$ cat config.mk
export PLATFORM = asap7
export DESIGN_NAME = reset_sequencer
export DESIGN_NICKNAME = d
export VERILOG_FILES = /design/src/rtl/reset_sequencer.sv
export SDC_FILE = /design/constraint.sdc
export NUM_CORES = 1
export LEC_CHECK = 0
export CORE_AREA = 1 1 5.1 5.3
export CORNER = BC
export CTS_BUF_LIST = BUFx2_ASAP7_75t_R BUFx4_ASAP7_75t_R BUFx8_ASAP7_75t_R
export CTS_CLUSTER_SIZE = 10
export DETAILED_ROUTE_END_ITERATION = 7
export DIE_AREA = 0 0 6.1 6.3
export DONT_BUFFER_PORTS = 1
export HOLD_SLACK_MARGIN = 5.0
export SETUP_SLACK_MARGIN = 2.0
export SLEW_MARGIN = 25
export SYNTH_ARGS = -nofsm -noshare
export SYNTH_HDL_FRONTEND = slang
export SYNTH_SLANG_ARGS = --single-unit
export TNS_END_PERCENT = 100
$ cat constraint.sdc
# times in ps, capacitances in fF
create_clock -name clk -period 130 [get_ports clk]
set_clock_uncertainty 15 [all_clocks]
set_input_delay 26 -clock clk [delete_from_list [all_inputs] [get_ports clk]]
set_output_delay 26 -clock clk [all_outputs]
set_load 2 [all_outputs]
$ cat src/rtl/reset_sequencer.sv
// reset_sequencer
//   Multi-channel power-up reset sequencer. Synchronises the release of the
//   external reset to clk, then releases NUM_CH active-low reset outputs in
//   ascending order, one every 2^CNT_SIZE + 1 clocks. Channel 0 is intended
//   for clocking/infrastructure and the highest channel for the CPU core.
//
//   Build option: define RSTSEQ_SOFTRST_EN to enable the synchronous soft
//   reset. Without it, soft_rst_req is accepted but ignored and no logic is
//   built for it.
//
// Parameters
//   NUM_CH    number of reset outputs (>= 1)
//   CNT_SIZE  stretch per channel is 2^CNT_SIZE + 1 clocks (>= 1)
//
// Ports
//   clk           system clock
//   rst_in_n      external reset, async assert, active-low
//   soft_rst_req  synchronous active-high soft-reset request
//   rst_out_n     per-channel resets, async assert, sync release, active-low
//   seq_done      high once every channel has been released
//
// Phase table (derived from rst2_n and stage)
//   phase    | meaning
//   PH_SYNC  | release synchroniser still filling, counter frozen
//   PH_COUNT | stretching before releasing channel 'stage'
//   PH_DONE  | all channels released, counter parked at 0

module reset_sequencer #(
    parameter int NUM_CH   = 3,
    parameter int CNT_SIZE = 4
) (
    input  logic              clk,
    input  logic              rst_in_n,
    input  logic              soft_rst_req,
    output logic [NUM_CH-1:0] rst_out_n,
    output logic              seq_done
);

    localparam int SW = $clog2(NUM_CH + 1);
    localparam logic [SW-1:0] STAGE_LAST = SW'(NUM_CH - 1);
    localparam logic [SW-1:0] STAGE_DONE = SW'(NUM_CH);
    localparam logic [SW-1:0] STAGE_ONE  = SW'(1);
    localparam logic [CNT_SIZE:0] CNT_ONE = {{CNT_SIZE{1'b0}}, 1'b1};

    typedef enum logic [1:0] {
        PH_SYNC  = 2'd0,
        PH_COUNT = 2'd1,
        PH_DONE  = 2'd2
    } phase_t;

    phase_t            phase;
    logic              rst1_n;
    logic              rst2_n;
    logic [CNT_SIZE:0] cnt;
    logic [CNT_SIZE:0] cnt_nxt;
    logic [SW-1:0]     stage;
    logic [SW-1:0]     stage_nxt;
    logic [NUM_CH-1:0] rst_out_n_nxt;
    logic              seq_done_nxt;
    logic              soft_clr;

`ifdef RSTSEQ_SOFTRST_EN
    // Only honoured once the synchroniser has released.
    assign soft_clr = rst2_n & soft_rst_req;
`else
    logic unused_soft_rst_req;
    assign unused_soft_rst_req = soft_rst_req;
    assign soft_clr            = 1'b0;
`endif

    always_comb begin
        phase = PH_COUNT;
        if (!rst2_n) begin
            phase = PH_SYNC;
        end else if (stage >= STAGE_DONE) begin
            phase = PH_DONE;
        end
    end

    always_comb begin
        cnt_nxt       = cnt;
        stage_nxt     = stage;
        rst_out_n_nxt = rst_out_n;
        seq_done_nxt  = seq_done;
        if (soft_clr) begin
            // Soft reset beats a release due on the same edge.
            cnt_nxt       = '0;
            stage_nxt     = '0;
            rst_out_n_nxt = '0;
            seq_done_nxt  = 1'b0;
        end else begin
            case (phase)
                PH_SYNC: begin
                end
                PH_COUNT: begin
                    if (!cnt[CNT_SIZE]) begin
                        cnt_nxt = cnt + CNT_ONE;
                    end else begin
                        // Loop compare avoids indexing with the wider stage.
                        for (int i = 0; i < NUM_CH; i++) begin
                            if (stage == SW'(i)) begin
                                rst_out_n_nxt[i] = 1'b1;
                            end
                        end
                        cnt_nxt   = '0;
                        stage_nxt = stage + STAGE_ONE;
                        if (stage == STAGE_LAST) begin
                            seq_done_nxt = 1'b1;
                        end
                    end
                end
                PH_DONE: begin
                    cnt_nxt = '0;
                end
                default: begin
                end
            endcase
        end
    end

    always_ff @(posedge clk or negedge rst_in_n) begin
        if (!rst_in_n) begin
            rst1_n    <= 1'b0;
            rst2_n    <= 1'b0;
            cnt       <= '0;
            stage     <= '0;
            rst_out_n <= '0;
            seq_done  <= 1'b0;
        end else begin
            rst1_n    <= 1'b1;
            rst2_n    <= rst1_n;
            cnt       <= cnt_nxt;
            stage     <= stage_nxt;
            rst_out_n <= rst_out_n_nxt;
            seq_done  <= seq_done_nxt;
        end
    end

endmodule

## Yosys cells after proc, flatten, opt, wreduce, memory -nomap -nowiden

Index checks and enable logic that the tools add are counted.
Widths: inputs -> output; s select.

| word-level totals | value |
|---|---|
| bits of input ports | 3 |
| flip-flop bits (word level) | 12 |
| word-level logic and storage cells | 24 |
| output and inout port bits | 4 |

| cells by class | value |
|---|---|
| reduce and logical (&&, ||, !) cells | 6 |
| multiplexer cells | 4 |
| add/sub/neg operators | 2 |
| equal/unequal tests | 4 |
| order comparisons | 1 |

Operators by type and width:

| kind | number |
|---|---|
| $pmux 5 s2 | 1 |
| $reduce_and 3->1 | 3 |
| $add 5x1->5 const B | 1 |
| $mux 5 | 1 |
| $eq 2x1->1 const B | 2 |
| $eq 2x2->1 const B | 2 |
| $mux 2 | 2 |
| $add 2x1->2 const B | 1 |
| $ge 2x2->1 const B | 1 |
| $logic_not 2->1 | 1 |
| $reduce_and 2->1 | 1 |
| $reduce_bool 2->1 | 1 |

## Logic depth before layout (Yosys ltp)

Gate-level depths: netlist of the first run.

| logic depth | value |
|---|---|
| depth in word-level cells | 5 |
| gate-level depth with buffers | 4 |
| depth with buffers taken out | 3 |

## Worst setup path before layout of the first run

OpenSTA, ideal clock, no wires.

| path | value |
|---|---|
| kind | reg-to-reg |
| start point | reg cnt[0] |
| end point | reg cnt[3] |
| arrival | 109.4 ps |
| required time | 100.4 ps |
| setup time | 14.6 ps |
| period minus slack after synthesis | 139.1 ps |
| setup slack | -9.1 ps |
| stages on the path, launching flop included | 4 |
| buffers on the path | 0 |
| cells stage by stage | DFFASRHQNx1 OR4x1 XOR2x1 OA21x2 |

| between the ends | value |
|---|---|
| cells in the longest elaborated chain, start to end | 3 |

RTL lines:

| element | RTL line | source |
|---|---|---|
| from (decl) | 54 | `logic [CNT_SIZE:0] cnt;` |
| from (signal assigned) | 132 | `cnt <= cnt_nxt;` |
| $add 5x1->5 | 97 | `cnt_nxt = cnt + CNT_ONE;` |
| $mux 5 | 96 | `if (!cnt[CNT_SIZE]) begin` |
| $pmux 5 s2 | 92 | `case (phase)` |

No other way between the ends.
A chain may end at the register's enable or synchronous reset.

## Final worst setup path of the first run

| path | value |
|---|---|
| start point | reg rst2_n |
| end point | reg rst_out_n[1] |

| between the ends | value |
|---|---|
| cells in the longest elaborated chain, start to end | 3 |

RTL lines:

| element | RTL line | source |
|---|---|---|
| from (decl) | 53 | `logic rst2_n;` |
| from (signal assigned) | 131 | `rst2_n <= rst1_n;` |
| $mux 2 | 73 | `if (!rst2_n) begin` |
| $eq 2x1->1 | 92 |  |
| $reduce_and 3->1 (no source line) | -- |  |
| to (signal assigned) | 134 | `rst_out_n <= rst_out_n_nxt;` |
| to (decl) | 35 | `output logic [NUM_CH-1:0] rst_out_n,` |

No other way between the ends.

==> impl_summary.log, run 1 <==
[metrics] outcome: complete, but fails checks
[metrics] violations in the final reports: setup timing
[metrics] worst reg2reg path depth: 4
[metrics] top area cells in the synthesized netlist: DFFASRHQNx1_ASAP7_75t_R 61%, AO21x1_ASAP7_75t_R 4.7%, INVx1_ASAP7_75t_R 4.7%
[metrics] synth unique cells: 18
[metrics] total detailed-routing wirelength: 110 µm
[metrics] share of the synthesized area in the top cell type: 0.613
[metrics] fin. max-slew vios: 0
[metrics] ordered list of cells on the worst path: BUFx6f > BUFx6f > OR4x2 > NAND2x1
[metrics] TritonCTS clock tree: built
[metrics] routed len/inst: between 1 and 1.5 µm
[metrics] number of buffers created by CTS: 3
[metrics] worst voltage drop across the vdd grid: roughly 11 mV
[metrics] number of synthesized register bits: 12
[metrics] total global-route track usage: 0.0423
[metrics] CTS H-Tree Depth: 1
[metrics] half-perimeter wire length of the detailed placement result: 78.3 µm
[metrics] area overhead of the layout relative to synthesis: 40.9%
[metrics] cell repeated most along the worst path: BUFx6f_ASAP7_75t_R
[metrics] final hold violation count: 0
[metrics] vias after detailed routing: ~480
[metrics] Routability Congestion: ~0.46
[metrics] initial cell density of the core: 0.452
[metrics] max frequency: 7.01 GHz
[metrics] count of nets after finishing: 80
[metrics] buffer depth of the longest clock path: 2
[metrics] Worst R2R End: rst_out_n[1]
[metrics] worst hold slack across all endpoints: between 15 and 20 ps
[metrics] overall die width: about 6 µm
[metrics] Post-Synthesis Cell Area: approximately 7.4 µm²
[metrics] arrival time worst endpoint: 144 ps
[metrics] antenna diode count: 0
[metrics] Required @ worst endpoint: 131 ps
[metrics] post-synthesis sequential area ratio: 0.613
[metrics] worst min-delay path category: input pin to asynchronous set/reset pin
[metrics] Critical Path Sink Type: register
[metrics] via count of the first global-routing pass: ~490
[metrics] aggregate global routing overflow: 0
[metrics] detailed-route vias per instance: between 4 and 5
[metrics] largest net degree at the start of global routing: 13
[metrics] Design Power: approximately 530 µW
[metrics] cell at the root of the clock tree: BUFx2_ASAP7_75t_R
[metrics] count of filler cells inserted in the layout: 94
[metrics] number of iterations in the first detailed-routing pass: 2
[metrics] category of the critical setup timing path: register to register
[metrics] delay-heaviest family, CP: flip-flops
[metrics] final setup violating endpoints: 11
[metrics] min Tclk post-route: roughly 140 ps
[metrics] area of the die: ~38 µm²
[metrics] input/output buffers: 0
[metrics] buffers plus inverters on the worst setup path: 2
[metrics] clock latency reported for the late side of the worst-skew pair: just under 30 ps
[metrics] total DRC errors in the routed layout: 0
[metrics] Iter 0 DRT Violations: 5
[metrics] cell taking the most area after synthesis: DFFASRHQNx1_ASAP7_75t_R
[metrics] gate count of the mapped netlist: 45
[metrics] core area: between 15 and 20 µm²
[metrics] warning count from the yosys run: 1
[metrics] final worst slack: -12.7 ps
[metrics] part of the cycle the worst path needs: 1.10
[metrics] wire length of the first global-routing pass: about 190 µm
[metrics] final antenna-violating net count: 0
[metrics] I/O pin count: 7
[metrics] row cnt: 15
[metrics] synthesized area per cell: 0.165 µm²
[metrics] library cell contributing the largest single delay on the critical path: DFFASRHQNx1_ASAP7_75t_R
[metrics] y dimension of the die: ~6.3 µm
[metrics] setup repair after global routing missed its margin: yes
[metrics] number of max-capacitance violations reported: 0
[metrics] share of final-layout standard cells stronger than drive strength 1: 0.387
[metrics] setup slack, reg-to-reg: -13 ps
[metrics] worst-margin pin slew: approximately 38 ps
[metrics] max_slew headroom: 0.882
[metrics] clock input transition at the sequential cells of the worst setup and hold paths: around 15 ps
[metrics] Setup crit start kind: register
[metrics] launch instance of the worst register-to-register path: rst2_n
[metrics] leakage: 0.00450 µW
[metrics] worst stage delay on the critical path: around 43 ps
[metrics] DP Worst Slack: -20.6 ps
[metrics] Sink Count: 12
[metrics] power per standard cell area: just over 50000 nW/µm²
[metrics] critical path fanouts, max: 8
## worst min-delay path, delay by kind of cell
family / cells / cell delay, ps
buffers and inverters: 4 / 58
## synth_stat cells (all sizes together)
cell type and count:
AND2 1, AND3 1, AO21 4, BUF 2, DFFASRHQN 12, INV 8, NAND2 3, NOR2 1
OA21 3, OA211 2, OAI21 1, OAI22 1, OR3 1, OR4 3, TIEHI 1, XOR2 1
## logic make-up (layout without fill, tap and decap cells)
kind of cell | Yosys count | after routing | share of synthesized area
AOI/OAI and AO/OA | 11 | 11 | 0.155
xor gates and xnor gates | 1 | 1 | 0.0236
buffers and inverters | 10 | 28 | 0.0766
DFF | 12 | 12 | 0.613
other | 1 | 13 | 0.00589
and+or+nand+nor | 10 | 10 | 0.126
## what timing repair did
action / 4_1_cts / 5_1_grt
gates resized for setup: 4 / 1
setup endpoints to repair: 13 / 13
endpoints found under the hold margin: 12 / 0
pin swaps: 4 / 3
hold buffers: 4 / 0
setup buffers: 3 / 2
cloned: 0 / 0
## registers in the layout (all words and copies together) (netlist names)
register and flops:
cnt 5, rst1_n 1, rst2_n 1, rst_out_n 2
seq_done 1, stage 2
## layout by cell type (no fill, tap or decap)
master                   netlist  routed
OAI22x1_ASAP7_75t_R            1       1
XOR2x1_ASAP7_75t_R             1       1
AND2x2_ASAP7_75t_R             1       1
OR4x2_ASAP7_75t_R              1       1
BUFx3_ASAP7_75t_R              0      10
AO21x1_ASAP7_75t_R             4       4
BUFx2_ASAP7_75t_R              1       7
INVx2_ASAP7_75t_R              0       2
OR4x1_ASAP7_75t_R              2       2
NAND2x1_ASAP7_75t_R            3       3
NOR2x1_ASAP7_75t_R             1       1
OA21x2_ASAP7_75t_R             3       3
OR3x1_ASAP7_75t_R              1       1
INVx1_ASAP7_75t_R              8       6
DFFASRHQNx1_ASAP7_75t_R       12      12
OA211x2_ASAP7_75t_R            2       2
BUFx6f_ASAP7_75t_R             1       3
OAI21x1_ASAP7_75t_R            1       1
TIEHIx1_ASAP7_75t_R            1      13
AND3x1_ASAP7_75t_R             1       1
## report_power, final
part | switching [µW] | internal [µW] | leakage (µW) | total, µW
Sequential | 45.4 | 203 | 0.00136 | 248
Combinational | 90.1 | 122 | 0.00301 | 212
Clock | 42.4 | 31.2 | 0.000130 | 73.6
## area by class of cell
class | count | area (µm²) | share of cell area
tie cells | 13 | 0.569 | 0.0544
repair buffers | 17 | 1.60 | 0.153
clock buffers | 3 | 0.219 | 0.0209
multi-input cells | 22 | 2.26 | 0.216
inverters | 8 | 0.379 | 0.0363
well taps | 30 | 0.875 | 0.0837
flip-flops and latches | 12 | 4.55 | 0.435
## through the flow
step | std cells | cell area [µm²] | TNS (ps) | utilization
after floorplan | 57 | 7.95 | -14.8 | -
after global placement | 94 | 9.39 | -132 | 0.572
after detailed placement | 94 | 9.39 | -136 | 0.572
after CTS | 103 | 10.3 | -89.6 | 0.626
after global routing | 105 | 10.5 | -138 | 0.637
final | 105 | 10.5 | -101 | 0.637
## metal layers
metal,vias up,routed length (µm),share of wire,track usage
M7,-,0,0,0
M6,0,0,0,0
M5,0,6,0.055,0.0294
M4,9,9,0.082,0.0172
M3,18,58,0.53,0.0822
M2,264,36,0.33,0.0797
M1,191,-,-,-
## how the worst max path moves through the flow
stage | to | slack (ps) | depth (start not counted) | from
finish | rst_out_n[1] | -13 | 4 | rst2_n
global route | cnt[3] | -15 | 4 | rst2_n
CTS | rst_out_n[1] | -14 | 4 | rst2_n
detailed placement | rst_out_n[1] | -21 | 3 | rst2_n
global placement | rst_out_n[1] | -20 | 3 | rst2_n
floorplan | cnt[3] | -9 | 3 | cnt[0]
No activity file was read; power rests on OpenSTA's default activity.
==> inputs of run 2 (changes only) <==
Clock period 130 ps to 115 ps, I/O delays scaled along.
==> run 2 against run 1 <==
  * Critical path depth is the same
  * Clock power grew 70%
  * The flow still finishes with violations (setup timing)
  * Critical endpoint is now cnt[3]
  * Core utilization grew 0.089 points
==> impl_summary.log, run 2 (same netlist as run 1, synthesis figures left out) <==
[metrics] outcome: complete, but fails checks (unchanged)
[metrics] violations in the final reports: setup timing (unchanged)
[metrics] y dimension of the die: 6.30 µm (unchanged)
[metrics] final setup violating endpoints: 14 (was 11)
[metrics] input/output buffers: 0 (unchanged)
[metrics] part of the cycle the worst path needs: 1.25 (was 1.10)
[metrics] category of the critical setup timing path: register to register (unchanged)
[metrics] critical path fanouts, max: 4 (was 8)
[metrics] antenna diode count: 0 (unchanged)
[metrics] Required @ worst endpoint: 118 ps (was 131 ps)
[metrics] half-perimeter wire length of the detailed placement result: 80.8 µm (was 78.3 µm)
[metrics] largest registers: cnt: 5 flops, rst_out_n: 2 flops, stage: 2 flops (unchanged)
[metrics] library cell contributing the largest single delay on the critical path: DFFASRHQNx1_ASAP7_75t_R (unchanged)
[metrics] wire length of the first global-routing pass: 181 µm (was 193 µm)
[metrics] largest register by flop count: cnt (unchanged)
[metrics] Total Negative Setup Slacks: -222 ps (was -101 ps)
[metrics] number of iterations in the first detailed-routing pass: 2 (unchanged)
[metrics] total global-route track usage: 0.0379 (was 0.0423)
[metrics] total DRC errors in the routed layout: 0 (unchanged)
[metrics] worst min-delay path category: input pin to asynchronous set/reset pin (unchanged)
[metrics] FF+latch area: 4.55 µm² (unchanged)
[metrics] number of max-capacitance violations reported: 0 (unchanged)
[metrics] final design utilization: 0.638 (was 0.637)
[metrics] share of final-layout standard cells stronger than drive strength 1: 0.387 (unchanged)
[metrics] area occupied by multi-input gates: 2.38 µm² (was 2.26 µm²)
[metrics] count of nets after finishing: 79 (was 80)
[metrics] worst-margin pin slew: 38.8 ps (was 37.8 ps)
[metrics] row cnt: 15 (unchanged)
[metrics] most common cell after layout, fill and taps aside: TIEHIx1_ASAP7_75t_R (unchanged)
[metrics] TritonCTS clock tree: built (unchanged)
[metrics] aggregate global routing overflow: 0 (unchanged)
[metrics] final worst slack: -28.4 ps (was -12.7 ps)
[metrics] area of the die: 38.4 µm² (unchanged)
[metrics] initial cell density of the core: 0.452 (unchanged)
[metrics] power per standard cell area: 62400 nW/µm² (was 51100 nW/µm²)
[metrics] max frequency: 6.97 GHz (was 7.01 GHz)
[metrics] leakage: 0.00457 µW (was 0.00450 µW)
[metrics] Critical Path Sink Type: register (unchanged)
[metrics] via count of the first global-routing pass: 458 (was 488)
[metrics] arrival time worst endpoint: 147 ps (was 144 ps)
[metrics] min Tclk post-route: 143 ps (about the same)
[metrics] Largest register FFs: 5 (unchanged)
[metrics] buffers plus inverters on the worst setup path: 1 (was 2)
[metrics] Sink Count: 12 (unchanged)
[metrics] fin. max-slew vios: 0 (unchanged)
[metrics] clock input transition at the sequential cells of the worst setup and hold paths: 16 ps (was 15 ps)
[metrics] core area: 16.4 µm² (unchanged)
[metrics] max_slew headroom: 0.879 (was 0.882)
[metrics] worst stage delay on the critical path: 44 ps (was 43 ps)
[metrics] count of filler cells inserted in the layout: 79 (was 94)
[metrics] worst voltage drop across the vdd grid: 16.3 mV (was 11.4 mV)
[metrics] Iter 0 DRT Violations: 5 (unchanged)
[metrics] largest net degree at the start of global routing: 13 (unchanged)
[metrics] most frequent cells in the layout: 13 x TIEHIx1_ASAP7_75t_R, 12 x DFFASRHQNx1_ASAP7_75t_R, 12 x BUFx3_ASAP7_75t_R (was 13 x TIEHIx1_ASAP7_75t_R, 12 x DFFASRHQNx1_ASAP7_75t_R, 10 x BUFx3_ASAP7_75t_R)
[metrics] routed len/inst: 1.01 µm (was 1.05 µm)
[metrics] buffer depth of the longest clock path: 2 (unchanged)
[metrics] setup repair after global routing missed its margin: yes (unchanged)
[metrics] wire length on M4: 9 µm (unchanged)
[metrics] final hold violation count: 0 (unchanged)
[metrics] M2 Wirelength: 39 µm (was 36 µm)
[metrics] ordered list of cells on the worst path: BUFx3 > OR4x1 > XOR2x1 > OA21x2 (was BUFx6f > BUFx6f > OR4x2 > NAND2x1)
[metrics] number of buffers created by CTS: 3 (unchanged)
[metrics] Setup crit start kind: register (unchanged)
[metrics] cell at the root of the clock tree: BUFx2_ASAP7_75t_R (unchanged)
[metrics] vias after detailed routing: 485 (was 482)
[metrics] detailed-route vias per instance: 4.62 (was 4.59)
[metrics] uppermost signal routing layer after detailed routing: M5 (unchanged)
[metrics] overall die width: 6.10 µm (unchanged)
[metrics] clock latency reported for the late side of the worst-skew pair: 29 ps (about the same)
[metrics] final antenna-violating net count: 0 (unchanged)
[metrics] I/O pin count: 7 (unchanged)
[metrics] CTS H-Tree Depth: 1 (unchanged)
[metrics] total detailed-routing wirelength: 106 µm (was 110 µm)
[metrics] delay-heaviest family, CP: flip-flops (unchanged)
[metrics] Routability Congestion: 0.463 (was 0.465)
[metrics] area overhead of the layout relative to synthesis: 41.1% (was 40.9%)
[metrics] routed wire length on M3: 54 µm (was 58 µm)
## run 2: worst paths after layout
kind	from	to	slack, ps	cells after the start
setup / recovery	rst2_n	cnt[3]	-28	4
hold / removal	rst_in_n	cnt[2]	12	4
setup reg to reg	rst2_n	cnt[3]	-28	4
hold reg to reg	rst1_n	rst2_n	17	1
max in group asynchronous	rst_in_n	cnt[0]	61	4
min in group clk	rst1_n	rst2_n	17	1
## run 2: report_power, final
part           switching, µW  leakage, µW  internal [µW]
combinational            107      0.00292            142
clock                   51.1     0.000283           73.9
sequential              50.6      0.00136            229
## run 2: routing by layer
metal	GRT usage	up-vias
M1	-	191
M2	0.0785	273
M3	0.0700	18
M4	0.0172	3
M5	0.0218	0
M6	0	0
M7	0	-
## run 2: stage by stage
step | hold WS (ps) | power, µW | instances | instance area, µm² | setup WS (ps)
final | 11.9 | 653 | 105 | 10.5 | -28.4
after CTS | 12.7 | 652 | 104 | 10.3 | -27.9
after floorplan | -8.90 | 450 | 57 | 7.95 | -24.1
after global routing | 13.0 | 673 | 105 | 10.5 | -30.1
after global placement | -8.67 | 508 | 95 | 9.48 | -24.7
after detailed placement | -8.66 | 509 | 95 | 9.48 | -26.7
## run 2: worst reg2reg max path: cells and delay by family, from the launching register on
kind | cells | stage delay [ps]
DFF | 1 | 44
buffers and inverters | 1 | 18
xor gates and xnor gates | 1 | 10
AOI/OAI and AO/OA | 1 | 17
and+or+nand+nor | 1 | 28
## run 2: repair_timing
item                                   4_1_cts  5_1_grt
setup endpoints to repair                   14       14
setup buffers                                1        1
gates cloned                                 0        0
hold buffers                                 4        0
resized for setup                            1        2
endpoints found under the hold margin       12        0
pin swaps                                    8        3
## run 2: cell type report
class,count,area share
Sequential cell,12,0.435
Multi-Input combinational cell,22,0.227
Timing Repair Buffer,16,0.128
Tap cell,30,0.0836
Tie cell,13,0.0543
Clock buffer,4,0.0376
Inverter,8,0.0348
